$ cat src/rtl/seq_impl_checker.sv
// ---------------------------------------------------------------------------
// seq_impl_checker
//
// Multi-channel hardware implication checker, the synthesizable counterpart
// of  (c && d) |-> ##DELAY (a && !b).
//
// An attempt launches on a channel when en is high and ante_c & ante_d hold
// at a rising edge. Exactly DELAY edges later the attempt is resolved against
// cons_a (must be 1) and cons_b (must be 0). Overlapping attempts on one
// channel are tracked independently, so one attempt per channel per edge can
// be in flight at each pipeline stage.
//
// Ports
//   clk            rising-edge clock
//   rst            asynchronous active-low reset
//   en             global attempt enable (gates launching only)
//   abort          synchronous flush of all pending attempts
//   clr            synchronous clear of counters and the sticky failure record
//   ante_c/ante_d  [CH] antecedent terms
//   cons_a/cons_b  [CH] consequent terms
//   pass_pulse     [CH] one-cycle pulse per passing attempt
//   fail_pulse     [CH] one-cycle pulse per failing attempt
//   pass_cnt       [CH*CNT_W] saturating pass counters, ch i at [i*CNT_W +: CNT_W]
//   fail_cnt       [CH*CNT_W] saturating fail counters, same packing
//   err            sticky: any failure since reset/clr
//   first_fail_ch  lowest failing channel on the edge err was first set
// ---------------------------------------------------------------------------

// ---------------------------------------------------------------------------
// seq_impl_chan: one channel of the checker (pending pipeline, pulses and
// saturating counters). fail_now is the unregistered fail decision of the
// current edge, used by the top level to maintain the sticky record.
// ---------------------------------------------------------------------------
module seq_impl_chan #(
   parameter int DELAY = 1,
   parameter int CNT_W = 8
) (
   input  logic             clk,
   input  logic             rst,
   input  logic             en,
   input  logic             abort,
   input  logic             clr,
   input  logic             ante_c,
   input  logic             ante_d,
   input  logic             cons_a,
   input  logic             cons_b,
   output logic             pass_pulse,
   output logic             fail_pulse,
   output logic [CNT_W-1:0] pass_cnt,
   output logic [CNT_W-1:0] fail_cnt,
   output logic             fail_now
);

   // Shift a newly launched attempt into bit 0; the oldest attempt sits in
   // the MSB. Works for DELAY=1, where the vector is a single bit.
   function automatic logic [DELAY-1:0] shift_in(input logic [DELAY-1:0] v,
                                                 input logic             b);
      logic [DELAY-1:0] r;
      r    = v << 1'b1;
      r[0] = b;
      return r;
   endfunction

   // Increment that holds at all-ones instead of wrapping.
   function automatic logic [CNT_W-1:0] sat_inc(input logic [CNT_W-1:0] v);
      logic [CNT_W-1:0] r;
      if (v == {CNT_W{1'b1}}) begin
         r = v;
      end else begin
         r = v + {{(CNT_W-1){1'b0}}, 1'b1};
      end
      return r;
   endfunction

   logic [DELAY-1:0] pend_r;
   logic [DELAY-1:0] pend_nxt_s;
   logic             launch_s;
   logic             due_s;
   logic             hit_s;
   logic             pass_s;
   logic             fail_s;
   logic             pass_pulse_r;
   logic             fail_pulse_r;
   logic [CNT_W-1:0] pass_cnt_r;
   logic [CNT_W-1:0] fail_cnt_r;

   // Launch/evaluate decisions and next state of the pending pipeline.
   always_comb begin
      launch_s = en & ante_c & ante_d & ~abort;
      // abort behaves like disable-iff: the attempt reaching the end of the
      // pipeline on an abort edge is discarded, not judged.
      due_s    = pend_r[DELAY-1] & ~abort;
      hit_s    = cons_a & ~cons_b;
      pass_s   = due_s & hit_s;
      fail_s   = due_s & ~hit_s;
      if (abort) begin
         pend_nxt_s = {DELAY{1'b0}};
      end else begin
         pend_nxt_s = shift_in(pend_r, launch_s);
      end
   end

   // Pending attempts and result pulses.
   always_ff @(posedge clk or negedge rst) begin
      if (!rst) begin
         pend_r       <= {DELAY{1'b0}};
         pass_pulse_r <= 1'b0;
         fail_pulse_r <= 1'b0;
      end else begin
         pend_r       <= pend_nxt_s;
         // Pulses are reported even on a clr edge; only the bookkeeping
         // below drops results that coincide with clr.
         pass_pulse_r <= pass_s;
         fail_pulse_r <= fail_s;
      end
   end

   // Saturating pass/fail counters; clr wins over a same-edge result.
   always_ff @(posedge clk or negedge rst) begin
      if (!rst) begin
         pass_cnt_r <= {CNT_W{1'b0}};
         fail_cnt_r <= {CNT_W{1'b0}};
      end else if (clr) begin
         pass_cnt_r <= {CNT_W{1'b0}};
         fail_cnt_r <= {CNT_W{1'b0}};
      end else begin
         if (pass_s) begin
            pass_cnt_r <= sat_inc(pass_cnt_r);
         end else begin
            pass_cnt_r <= pass_cnt_r;
         end
         if (fail_s) begin
            fail_cnt_r <= sat_inc(fail_cnt_r);
         end else begin
            fail_cnt_r <= fail_cnt_r;
         end
      end
   end

   assign pass_pulse = pass_pulse_r;
   assign fail_pulse = fail_pulse_r;
   assign pass_cnt   = pass_cnt_r;
   assign fail_cnt   = fail_cnt_r;
   assign fail_now   = fail_s;

endmodule


$ cat config.mk
export PLATFORM = asap7
export DESIGN_NAME = seq_impl_chan
export DESIGN_NICKNAME = d
export VERILOG_FILES = /design/src/rtl/seq_impl_checker.sv
export SDC_FILE = /design/constraint.sdc
export NUM_CORES = 1
export LEC_CHECK = 0
export BUFFER_PORTS_ARGS = -buffer_cell BUFx2_ASAP7_75t_R
export CAP_MARGIN = 20
export CORE_MARGIN = 1
export CORE_UTILIZATION = 30
export CORNER = TC
export CTS_CLUSTER_DIAMETER = 40
export CTS_CLUSTER_SIZE = 30
export DETAILED_ROUTE_END_ITERATION = 10
export PLACE_DENSITY = 0.57
export RECOVER_POWER = 100
export SETUP_SLACK_MARGIN = 30.0
export SLEW_MARGIN = 10
export SYNTH_ARGS = -nofsm -noshare
export SYNTH_HDL_FRONTEND = slang
export SYNTH_SLANG_ARGS = --single-unit
$ cat constraint.sdc
# times in ps, capacitances in fF
create_clock -name clk -period 620 [get_ports clk]
set_clock_uncertainty 5 [all_clocks]
set_input_delay 31 -clock clk [delete_from_list [all_inputs] [get_ports clk]]
set_output_delay 31 -clock clk [all_outputs]
set_load 1 [all_outputs]
==> results.md, run 1 <==
- Run status: finished clean
- DRT M2 WL: 126 microns
- Ant. Diodes: 0
- CP Max Fanout: 8
- Critical path endpoint category: register
- Antenna-violating nets left: 0
- Hold path depth: 2
- Final #Nets: 175
- Max-cap violation count: 0
- Grt ovf: 0
- Slew Viols, Final: 0
- Area growth syn-to-layout: 28.8%
- Final core occ: 40.4%
- M4 Routed Length: 29 microns
- Clock transition at path regs: 34 ps
- I/O pins: 28
- H-tree levels: 1
- Post-layout min period: 256 ps
- Synth Instances: 115
- Clock tree root buffer cell: BUFx2
- Total Power: 0.0422 mW
- Yosys warnings: 1
- FF-to-FF Start: fail_cnt[4]$_DFFE_PN0P_
- Via/cell ratio: 5.77
- RSZ-0062 raised after global routing: false
- Hold_sp: clr
- Fill cell count: 284
- Commonest cells after routing, fill and taps aside: BUFx2 (35), INVx1 (24), DFFASRHQNx1 (19), TIEHIx1 (19), NOR2x1 (10)
- Synthesized area per cell: 0.137 sq um
- FMAX: 3910 MHz
- Core area: 50.4 sq um
- Placed Area: 19.8 sq um
- Final Hold Fails: 0
- Worst-Margin Slew: 87.2 ps
- Critical path class: reg2reg
- R2R setup slack: 364 ps
- Sink Count: 19
- Number of global-route vias before repair: 1152
- Max-slew headroom: 72.8%
- LEAKAGE: 13.8 nW
- Drt initial violations: 24
- Starting density of the core: 31.3%
- Startpoint type of the worst setup path: register
- HP Class: in2reg
- Netlist Area Pre-Place: 15.8 sq um
- Largest net degree at the start of global routing: 20
- #FFs+latches synth: 19
- Setup Viol. Count Final: 0
- CTS max path bufs: 2
- Die width: 9.26 microns
- Worst R2R Path Depth: 4
- Die Y: 9.26 microns
- Wire per inst: 1.53 microns
- # rows: 26
- TNS Setup: 0 ps
- PwrDens: 2070 mW/mm^2
- Worst r2r dst: fail_cnt[0]$_DFFE_PN0P_
- Drt total wl: 333 microns
- GRT Total Usage: 4.66%
- Design Area, Final: 20.4 sq um
- Commonest non-fill, non-tap cell in the layout: BUFx2
- M3 WL: 164 microns
- Crit path DAT: 283 ps
- DRC Markers: 0
- Router iterations before antenna repair: 3
- Detailed placer's ending HPWL: 256 microns
- Via count: 1253
- Share of cells above drive strength 1: 28.5%
- Post-synth cell types: 27
- Max VDD drop: 0.522 mV
- IO Port Bufs: 27
- CTS tree: done
- Hold endpoint: pass_cnt[7]$_DFFE_PN0P_
- Sequential area share after synthesis: 45.6%
- Required time worst endpoint: 647 ps
- Clock insertion delay at the later pin of the skew report: 46 ps
- Crit share post-route: 41.3%
- First-pass GRT wire length: 520 microns
- Num CTS Buffers: 3
- Post-CTS setup buffer count: 0
- Die ar.: 85.7 sq um
- Routability Congestion: 0.504
[layer usage]
metal | GRT usage [%] | up-vias | share of wire [%]
M5 | 1.73 | 0 | 3.6
M3 | 9.46 | 68 | 49
M2 | 9.65 | 687 | 38
M4 | 1.89 | 17 | 8.7
M6 | 0 | 0 | 0
M1 | - | 481 | -
M7 | 0 | - | 0
[kinds of logic after synthesis]
kind of cell	count (synthesis)	share of synthesized area, %
AND/OR/NAND/NOR	46	27.5
buffers and inverters	28	8.95
AO/OA/AOI/OAI	21	17.7
flip-flops	19	45.6
other	1	0.277
[cells in the mapped netlist]
cell	instances	area [sq um]
OR3x1	7	0.612
AND2x2	2	0.175
OR3x2	1	0.102
AND3x1	6	0.525
DFFASRHQNx1	19	7.20
AO31x2	1	0.233
INVx1	24	1.05
OA211x2	2	0.233
OR2x2	2	0.175
NOR2x1	10	0.875
AO21x1	8	0.700
AO211x2	1	0.233
TIEHIx1	1	0.0437
AOI221x1	1	0.204
OR4x1	8	0.816
OA221x2	1	0.233
OAI21x1	1	0.117
OR5x1	2	0.233
AND5x1	4	0.467
AOI211x1	2	0.350
NAND2x1	3	0.262
AO32x2	2	0.262
BUFx2	2	0.146
INVx3	1	0.0729
AOI21x1	2	0.233
BUFx6f	1	0.146
AND4x1	1	0.102
[where the power goes]
group	internal [mW]	switching (mW)	total [mW]
logic	0.00131	0.00341	0.00473
clock network	0.00660	0.0111	0.0177
registers	0.0196	0.000110	0.0197
[state kept, by name (all words and copies together) (netlist names)]
signal and cells:
pass_pulse 1, pass_cnt 8, pend_r 1, fail_cnt 8
fail_pulse 1
[timing repair]
item / in CTS / in global routing
gates resized for setup: 0 / 0
hold buffers: 3 / 1
endpoints found under the hold margin: 20 / 4
[worst max path at each step]
| stage | from | end | slack (ps) | cells past startpoint |
|---|---|---|---|---|
| global placement | fail_cnt[4]$_DFFE_PN0P_ | fail_cnt[1]$_DFFE_PN0P_ | 368 | 4 |
| CTS | fail_cnt[4]$_DFFE_PN0P_ | fail_cnt[0]$_DFFE_PN0P_ | 365 | 4 |
| finish | fail_cnt[4]$_DFFE_PN0P_ | fail_cnt[0]$_DFFE_PN0P_ | 364 | 4 |
| floorplan | fail_cnt[4]$_DFFE_PN0P_ | fail_cnt[1]$_DFFE_PN0P_ | 378 | 5 |
| detailed placement | fail_cnt[4]$_DFFE_PN0P_ | fail_cnt[1]$_DFFE_PN0P_ | 363 | 4 |
| global route | pend_r$_DFF_PN0_ | fail_now | 359 | 4 |
[final cells by class]
type / instances / area [sq um] / share of cell area, %
repair buffers: 31 / 2.26 / 11.1
clock buffers: 4 / 0.292 / 1.43
inverters: 25 / 1.12 / 5.52
tie cells: 19 / 0.831 / 4.08
multi-input cells: 67 / 7.13 / 35.0
well taps: 52 / 1.52 / 7.45
flip-flops and latches: 19 / 7.20 / 35.4
[critical path, cell delays in order, from the launching register on]
cell and delay, ps:
DFFASRHQNx1 90, OR5x1 69, OA221x2 40, NAND2x1 11
OA211x2 28
[stage by stage]
| stage | setup WS [ps] | std cells | hold WS, ps |
|---|---|---|---|
| 2_1_floorplan | 378 | 133 | 4.84 |
| 3_3_place_gp | 368 | 209 | 41.4 |
| 3_5_place_dp | 363 | 209 | 42.0 |
| 4_1_cts | 365 | 216 | 0.0687 |
| 5_1_grt | 359 | 217 | 0.384 |
| 6_report | 364 | 217 | 3.14 |
Note: power is estimated with default switching activity, not from simulation.
==> inputs of run 2 (changes only) <==
Settings changed: ABC_AREA set to 1, PLACE_DENSITY 0.57 to 0.56.
Clock period 620 ps to 250 ps, I/O delays scaled along.
==> results.md, run 2 <==
- Run status: finished clean
- Top cells by area, synth: DFFASRHQNx1 (37%), OAI21x1 (11%), NOR2x1 (8.5%)
- M4 usage in global routing: 1.95%
- DRC Markers: 0
- Yosys top cell by area: DFFASRHQNx1
- Largest net degree at the start of global routing: 20
- Drt total wl: 395 microns
- HP Class: in2reg
- Final Hold Fails: 0
- Worst path cell trace: INVx1 > NAND2x2 > NOR2x1 > AO21x1 > OAI21x1
- Commonest cells after routing, fill and taps aside: BUFx2 (58), INVx1 (27)
- Setup Viol. Count Final: 0
- # rows: 29
- Count leader, synth: INVx1
- Slew Viols, Final: 0
- Max VDD drop: 2.23 mV
- I/O pins: 28
- Yosys warnings: 1
- Total Power: 0.179 mW
- Num CTS Buffers: 3
- Net switching fraction of the power: 36.1%
- Crit path DAT: 252 ps
- Post-synth top area share: 36.9%
- Hold path depth: 4
- Post-layout min period: 229 ps
- Slowest Stage Delay on Critical Path: 73 ps
- Die Y: 10.1 microns
- Commonest non-fill, non-tap cell in the layout: BUFx2
- Max-cap violation count: 0
- Share of cells above drive strength 1: 40.7%
- Core area: 62.6 sq um
- H-tree levels: 1
- Clock insertion delay at the later pin of the skew report: 48 ps
- Via count: 1505
- IO Port Bufs: 27
- GRT Total Usage: 5.10%
- Clock transition at path regs: 38 ps
- Sequential area share after synthesis: 36.9%
- LEAKAGE: 21.5 nW
- Detailed placer's ending HPWL: 296 microns
- Critical path class: reg2reg
- Number of global-route vias before repair: 1500
- #FFs+latches synth: 19
- Worst-Margin Slew: 88.0 ps
- Synthesized area per cell: 0.128 sq um
- Startpoint type of the worst setup path: register
- Hold_sp: abort
- Placed Area: 25.1 sq um
- Worst R2R Path Depth: 5
- FF-to-FF Start: pass_cnt[2]$_DFFE_PN0P_
- GR M2 Demand/Resource: 10.5%
- Max-slew headroom: 72.5%
- FMAX: 4370 MHz
- Global route hottest layer: M3
- Share of synthesized registers carrying an async set or reset: 100%
- Area growth syn-to-layout: 42.3%
- Worst r2r dst: pass_cnt[5]$_DFFE_PN0P_
- CP Max Fanout: 4
- Routability Congestion: 0.499
- Post-synth cell types: 23
- PwrDens: 6450 mW/mm^2
- Wire per inst: 1.32 microns
- Netlist Area Pre-Place: 19.5 sq um
- Finished Layout Cells: 299
- RSZ-0062 raised after global routing: true
- Synth Instances: 153
- CTS max path bufs: 2
- CTS tree: done
- TNS Setup: 0 ps
- Design Area, Final: 27.8 sq um
- Slowest CP cell: DFFASRHQNx1
- Starting density of the core: 31.2%
- Router iterations before antenna repair: 2
- Die width: 10.1 microns
- Die ar.: 101 sq um
- Final core occ: 44.4%
- Placed Instances: 265
- Commonest cells in the netlist: INVx1 (26), DFFASRHQNx1 (19), NOR2x1 (19), OAI21x1 (19), NAND2x1 (16)
- Grt ovf: 0
- Ys flop type: DFFASRHQNx1
- Logic gate share of total power: 30.0%
- Drt initial violations: 12
- Via/cell ratio: 5.03
- Hold endpoint: pass_pulse$_DFF_PN0_
- Crit share post-route: 91.6%
- Clock tree root buffer cell: BUFx2
- Ant. Diodes: 0
- Clock share of power: 33.5%
- Required time worst endpoint: 274 ps
- R2R setup slack: 21 ps
- Critical path endpoint category: register
- Sink Count: 19
- Psw: 0.0647 mW
- First-pass GRT wire length: 659 microns
- Antenna-violating nets left: 0
- Cell-internal power: 0.114 mW
- Reg power frac: 36.5%
- Final #Nets: 251
- M3 Use GR: 10.8%
[run 2: cell count changes in the layout (fill, tap and decap cells not counted), moves of 5 or more]
cell and delta:
AND2x2 +8, AND3x1 -5, AOI21x1 +8, BUFx2 +23, BUFx3 +10, NAND2x1 +11, NAND2x2 +5, NAND3x1 +5
NOR2x1 +9, OAI21x1 +18, OR3x1 -5, OR4x1 -8
[run 2: worst max-delay path by stage]
stage | start | to | slack, ps | cells after the start
5_1_grt | pass_cnt[1]$_DFFE_PN0P_ | pass_cnt[7]$_DFFE_PN0P_ | 11 | 7
3_5_place_dp | pass_cnt[5]$_DFFE_PN0P_ | pass_cnt[5]$_DFFE_PN0P_ | 15 | 5
2_1_floorplan | fail_cnt[0]$_DFFE_PN0P_ | fail_cnt[4]$_DFFE_PN0P_ | -6 | 6
4_1_cts | fail_cnt[3]$_DFFE_PN0P_ | fail_cnt[1]$_DFFE_PN0P_ | 30 | 6
6_report | pass_cnt[2]$_DFFE_PN0P_ | pass_cnt[5]$_DFFE_PN0P_ | 21 | 5
3_3_place_gp | pend_r$_DFF_PN0_ | fail_cnt[6]$_DFFE_PN0P_ | 18 | 7
[run 2: area by class of cell]
class	instances	area, sq um
tie	19	0.831
timing repair buffer	68	5.28
fill	376	34.8
multi-input combinational	100	10.9
clock buffer	4	0.423
tap	58	1.69
sequential	19	7.20
inverter	31	1.43
[run 2: power groups by stage]
stage	clock (mW)	sequential (mW)	combinational, mW
floorplan	0	0.0692	0.0315
global placement	0	0.0683	0.0475
detailed placement	0	0.0682	0.0476
CTS	0.0606	0.0661	0.0540
global route	0.0627	0.0656	0.0570
finish	0.0601	0.0653	0.0537
[run 2: cells by family (layout without fill, tap and decap cells)]
| kind of cell | Yosys count | in the layout | share of synthesized area, % |
|---|---|---|---|
| and+or+nand+nor | 63 | 63 | 32.7 |
| AOI/OAI and AO/OA | 36 | 36 | 21.1 |
| xor gates and xnor gates | 1 | 1 | 0.822 |
| other | 1 | 19 | 0.224 |
| buffers and inverters | 33 | 103 | 8.22 |
| DFF | 19 | 19 | 36.9 |
[run 2: metrics by stage]
step                      hold slack (ps)  setup WS, ps
final                                4.65          21.1
after global routing                 3.10          11.4
after CTS                            3.25          30.5
after detailed placement             23.3          15.4
after global placement               24.3          18.4
after floorplan                     -13.7         -5.82
[run 2: what timing repair did]
action	CTS	global route
resized for setup	2	1
hold buffers	15	0
endpoints found under the setup margin	14	14
setup buffers	8	7
gates cloned	0	0
pin swaps	2	9
endpoints found under the hold margin	25	0
[run 2: critical path: cells and delay by family, from the launching register on]
family,cells,cell delay (ps)
AO/OA/AOI/OAI,2,55
AND/OR/NAND/NOR,2,47
buffers and inverters,1,28
flip-flops,1,73
[run 2: routing by layer]
metal / part of all wire [%] / wire [microns] / vias to the layer above
M5: 4.3 / 17 / 0
M1: - / - / 630
M6: 0 / 0 / 0
M7: 0 / 0 / -
M3: 51 / 201 / 54
M4: 6.1 / 24 / 17
M2: 38 / 152 / 804
==> inputs of run 3 (changes only) <==
Settings changed: GPL_TIMING_DRIVEN set to 0.
==> results.md, run 3 (synthesis results as in run 2) <==
- Run status: finished clean
- TNS Setup: 0 ps
- Detailed placer's ending HPWL: 283 microns
- Area of the multi-input gates: 11.0 sq um
- H-tree levels: 1
- Max-cap violation count: 0
- Post-layout min period: 231 ps
- Die Y: 10.1 microns
- Via count: 1503
- Sequential Area: 7.20 sq um
- Core area: 62.6 sq um
- Max VDD drop: 2.58 mV
- M4 Routed Length: 29 microns
- Total Power: 0.178 mW
- Crit path DAT: 255 ps
- Via/cell ratio: 5.08
- DRT M2 WL: 155 microns
- Share of cells above drive strength 1: 41.2%
- # rows: 29
- Routability Congestion: 0.501
- Wire per inst: 1.34 microns
- Startpoint type of the worst setup path: register
- Router iterations before antenna repair: 4
- Hold path depth: 4
- Drt initial violations: 20
- Psw: 0.0641 mW
- Worst-Margin Slew: 87.0 ps
- Clock share of power: 33.3%
- Hold_sp: ante_d
- Starting density of the core: 31.2%
- Required time worst endpoint: 274 ps
- Sink Count: 19
- Final #Nets: 248
- HP Class: in2reg
- Ant. Diodes: 0
- DRC Markers: 0
- Area growth syn-to-layout: 42.5%
- Reg power frac: 37.5%
- R2R setup slack: 19 ps
- Commonest cells after routing, fill and taps aside: BUFx2 (55), INVx1 (25), OAI21x1 (19), DFFASRHQNx1 (19), TIEHIx1 (19)
- Critical path endpoint category: register
- Final Hold Fails: 0
- Drt total wl: 398 microns
- M3 WL: 200 microns
- Die width: 10.1 microns
- Cell-internal power: 0.114 mW
- Worst r2r dst: pass_cnt[4]$_DFFE_PN0P_
- Num CTS Buffers: 3
- Clock insertion delay at the later pin of the skew report: 48 ps
- Net switching fraction of the power: 36.1%
- RSZ-0062 raised after global routing: true
- Die ar.: 101 sq um
- CTS max path bufs: 2
- GRT Total Usage: 5.06%
- LEAKAGE: 21.8 nW
- I/O pins: 28
- Number of global-route vias before repair: 1492
- CTS tree: done
- Clock transition at path regs: 38 ps
- Antenna-violating nets left: 0
- Slew Viols, Final: 0
- Max-slew headroom: 72.8%
- FMAX: 4330 MHz
- Critical path class: reg2reg
- Logic gate share of total power: 29.2%
- FF-to-FF Start: pass_cnt[1]$_DFFE_PN0P_
- Hold endpoint: pend_r$_DFF_PN0_
- Clock tree root buffer cell: BUFx2
- Setup Viol. Count Final: 0
- Grt ovf: 0
- PwrDens: 6390 mW/mm^2
- IO Port Bufs: 26
- First-pass GRT wire length: 655 microns
- Worst R2R Path Depth: 5
- Commonest non-fill, non-tap cell in the layout: BUFx2
- Fill cell count: 370
- Hold_ws: 6.04 ps
- CP Max Fanout: 4
- Crit share post-route: 92.5%
- Placed Area: 24.1 sq um
- Design Area, Final: 27.8 sq um
- Largest net degree at the start of global routing: 20
[run 3: cell types whose count changed in the layout (fill, tap and decap cells not counted), moves of 2 or more]
cell    before  now
BUFx6f       2    4
BUFx2       58   55
INVx2        3    5
INVx1       27   25
[run 3: power by group through the flow]
| stage | clock network [mW] | registers (mW) | logic [mW] |
|---|---|---|---|
| after CTS | 0.0623 | 0.0666 | 0.0507 |
| after floorplan | 0 | 0.0692 | 0.0315 |
| after global placement | 0 | 0.0699 | 0.0427 |
| final | 0.0592 | 0.0665 | 0.0519 |
| after global routing | 0.0643 | 0.0668 | 0.0550 |
| after detailed placement | 0 | 0.0698 | 0.0430 |
[run 3: per-layer routing]
| metal | track usage [%] | share of wire [%] |
|---|---|---|
| M7 | 0 | 0 |
| M4 | 1.95 | 7.3 |
| M3 | 10.7 | 50 |
| M6 | 0 | 0 |
| M2 | 10.6 | 39 |
| M5 | 1.27 | 3.0 |
[run 3: cell type report]
class	instances	area share [%]
Multi-Input combinational cell	100	39.7
Sequential cell	19	25.9
Timing Repair Buffer	63	18.0
Tap cell	58	6.09
Inverter	31	5.25
Tie cell	19	2.99
Clock buffer	4	1.52
Buffer	2	0.577
[run 3: worst max path at each step]
stage / to / startpoint / depth (start not counted) / slack (ps)
detailed placement: fail_cnt[4]$_DFFE_PN0P_ / fail_cnt[0]$_DFFE_PN0P_ / 6 / -29
global placement: fail_cnt[4]$_DFFE_PN0P_ / fail_cnt[0]$_DFFE_PN0P_ / 6 / -27
CTS: pass_cnt[4]$_DFFE_PN0P_ / pass_cnt[1]$_DFFE_PN0P_ / 5 / 21
global route: pass_cnt[0]$_DFFE_PN0P_ / pass_cnt[1]$_DFFE_PN0P_ / 5 / 8
floorplan: fail_cnt[4]$_DFFE_PN0P_ / fail_cnt[0]$_DFFE_PN0P_ / 6 / -6
finish: pass_cnt[4]$_DFFE_PN0P_ / pass_cnt[1]$_DFFE_PN0P_ / 5 / 19
[run 3: repair_timing]
| action | in CTS | in global routing |
|---|---|---|
| gates cloned | 0 | 0 |
| hold endpoints to repair | 29 | 0 |
| setup buffers | 17 | 6 |
| hold buffers | 14 | 0 |
| gates resized for setup | 1 | 4 |
| endpoints found under the setup margin | 16 | 14 |
| pin swaps | 9 | 7 |
[run 3: stage by stage]
step	setup slack, ps	utilization [%]	instances
floorplan	-5.82	-	171
global placement	-27.0	38.6	255
detailed placement	-28.8	38.6	255
CTS	20.8	43.5	290
global route	8.18	44.4	296
finish	18.8	44.4	296
[run 3: worst max-delay path, stage by stage (launching register included)]
cell and delay, ps:
DFFASRHQNx1 77, NOR2x2 27, NAND2x2 25, NOR2x1 20
AO21x1 38, OAI21x1 17
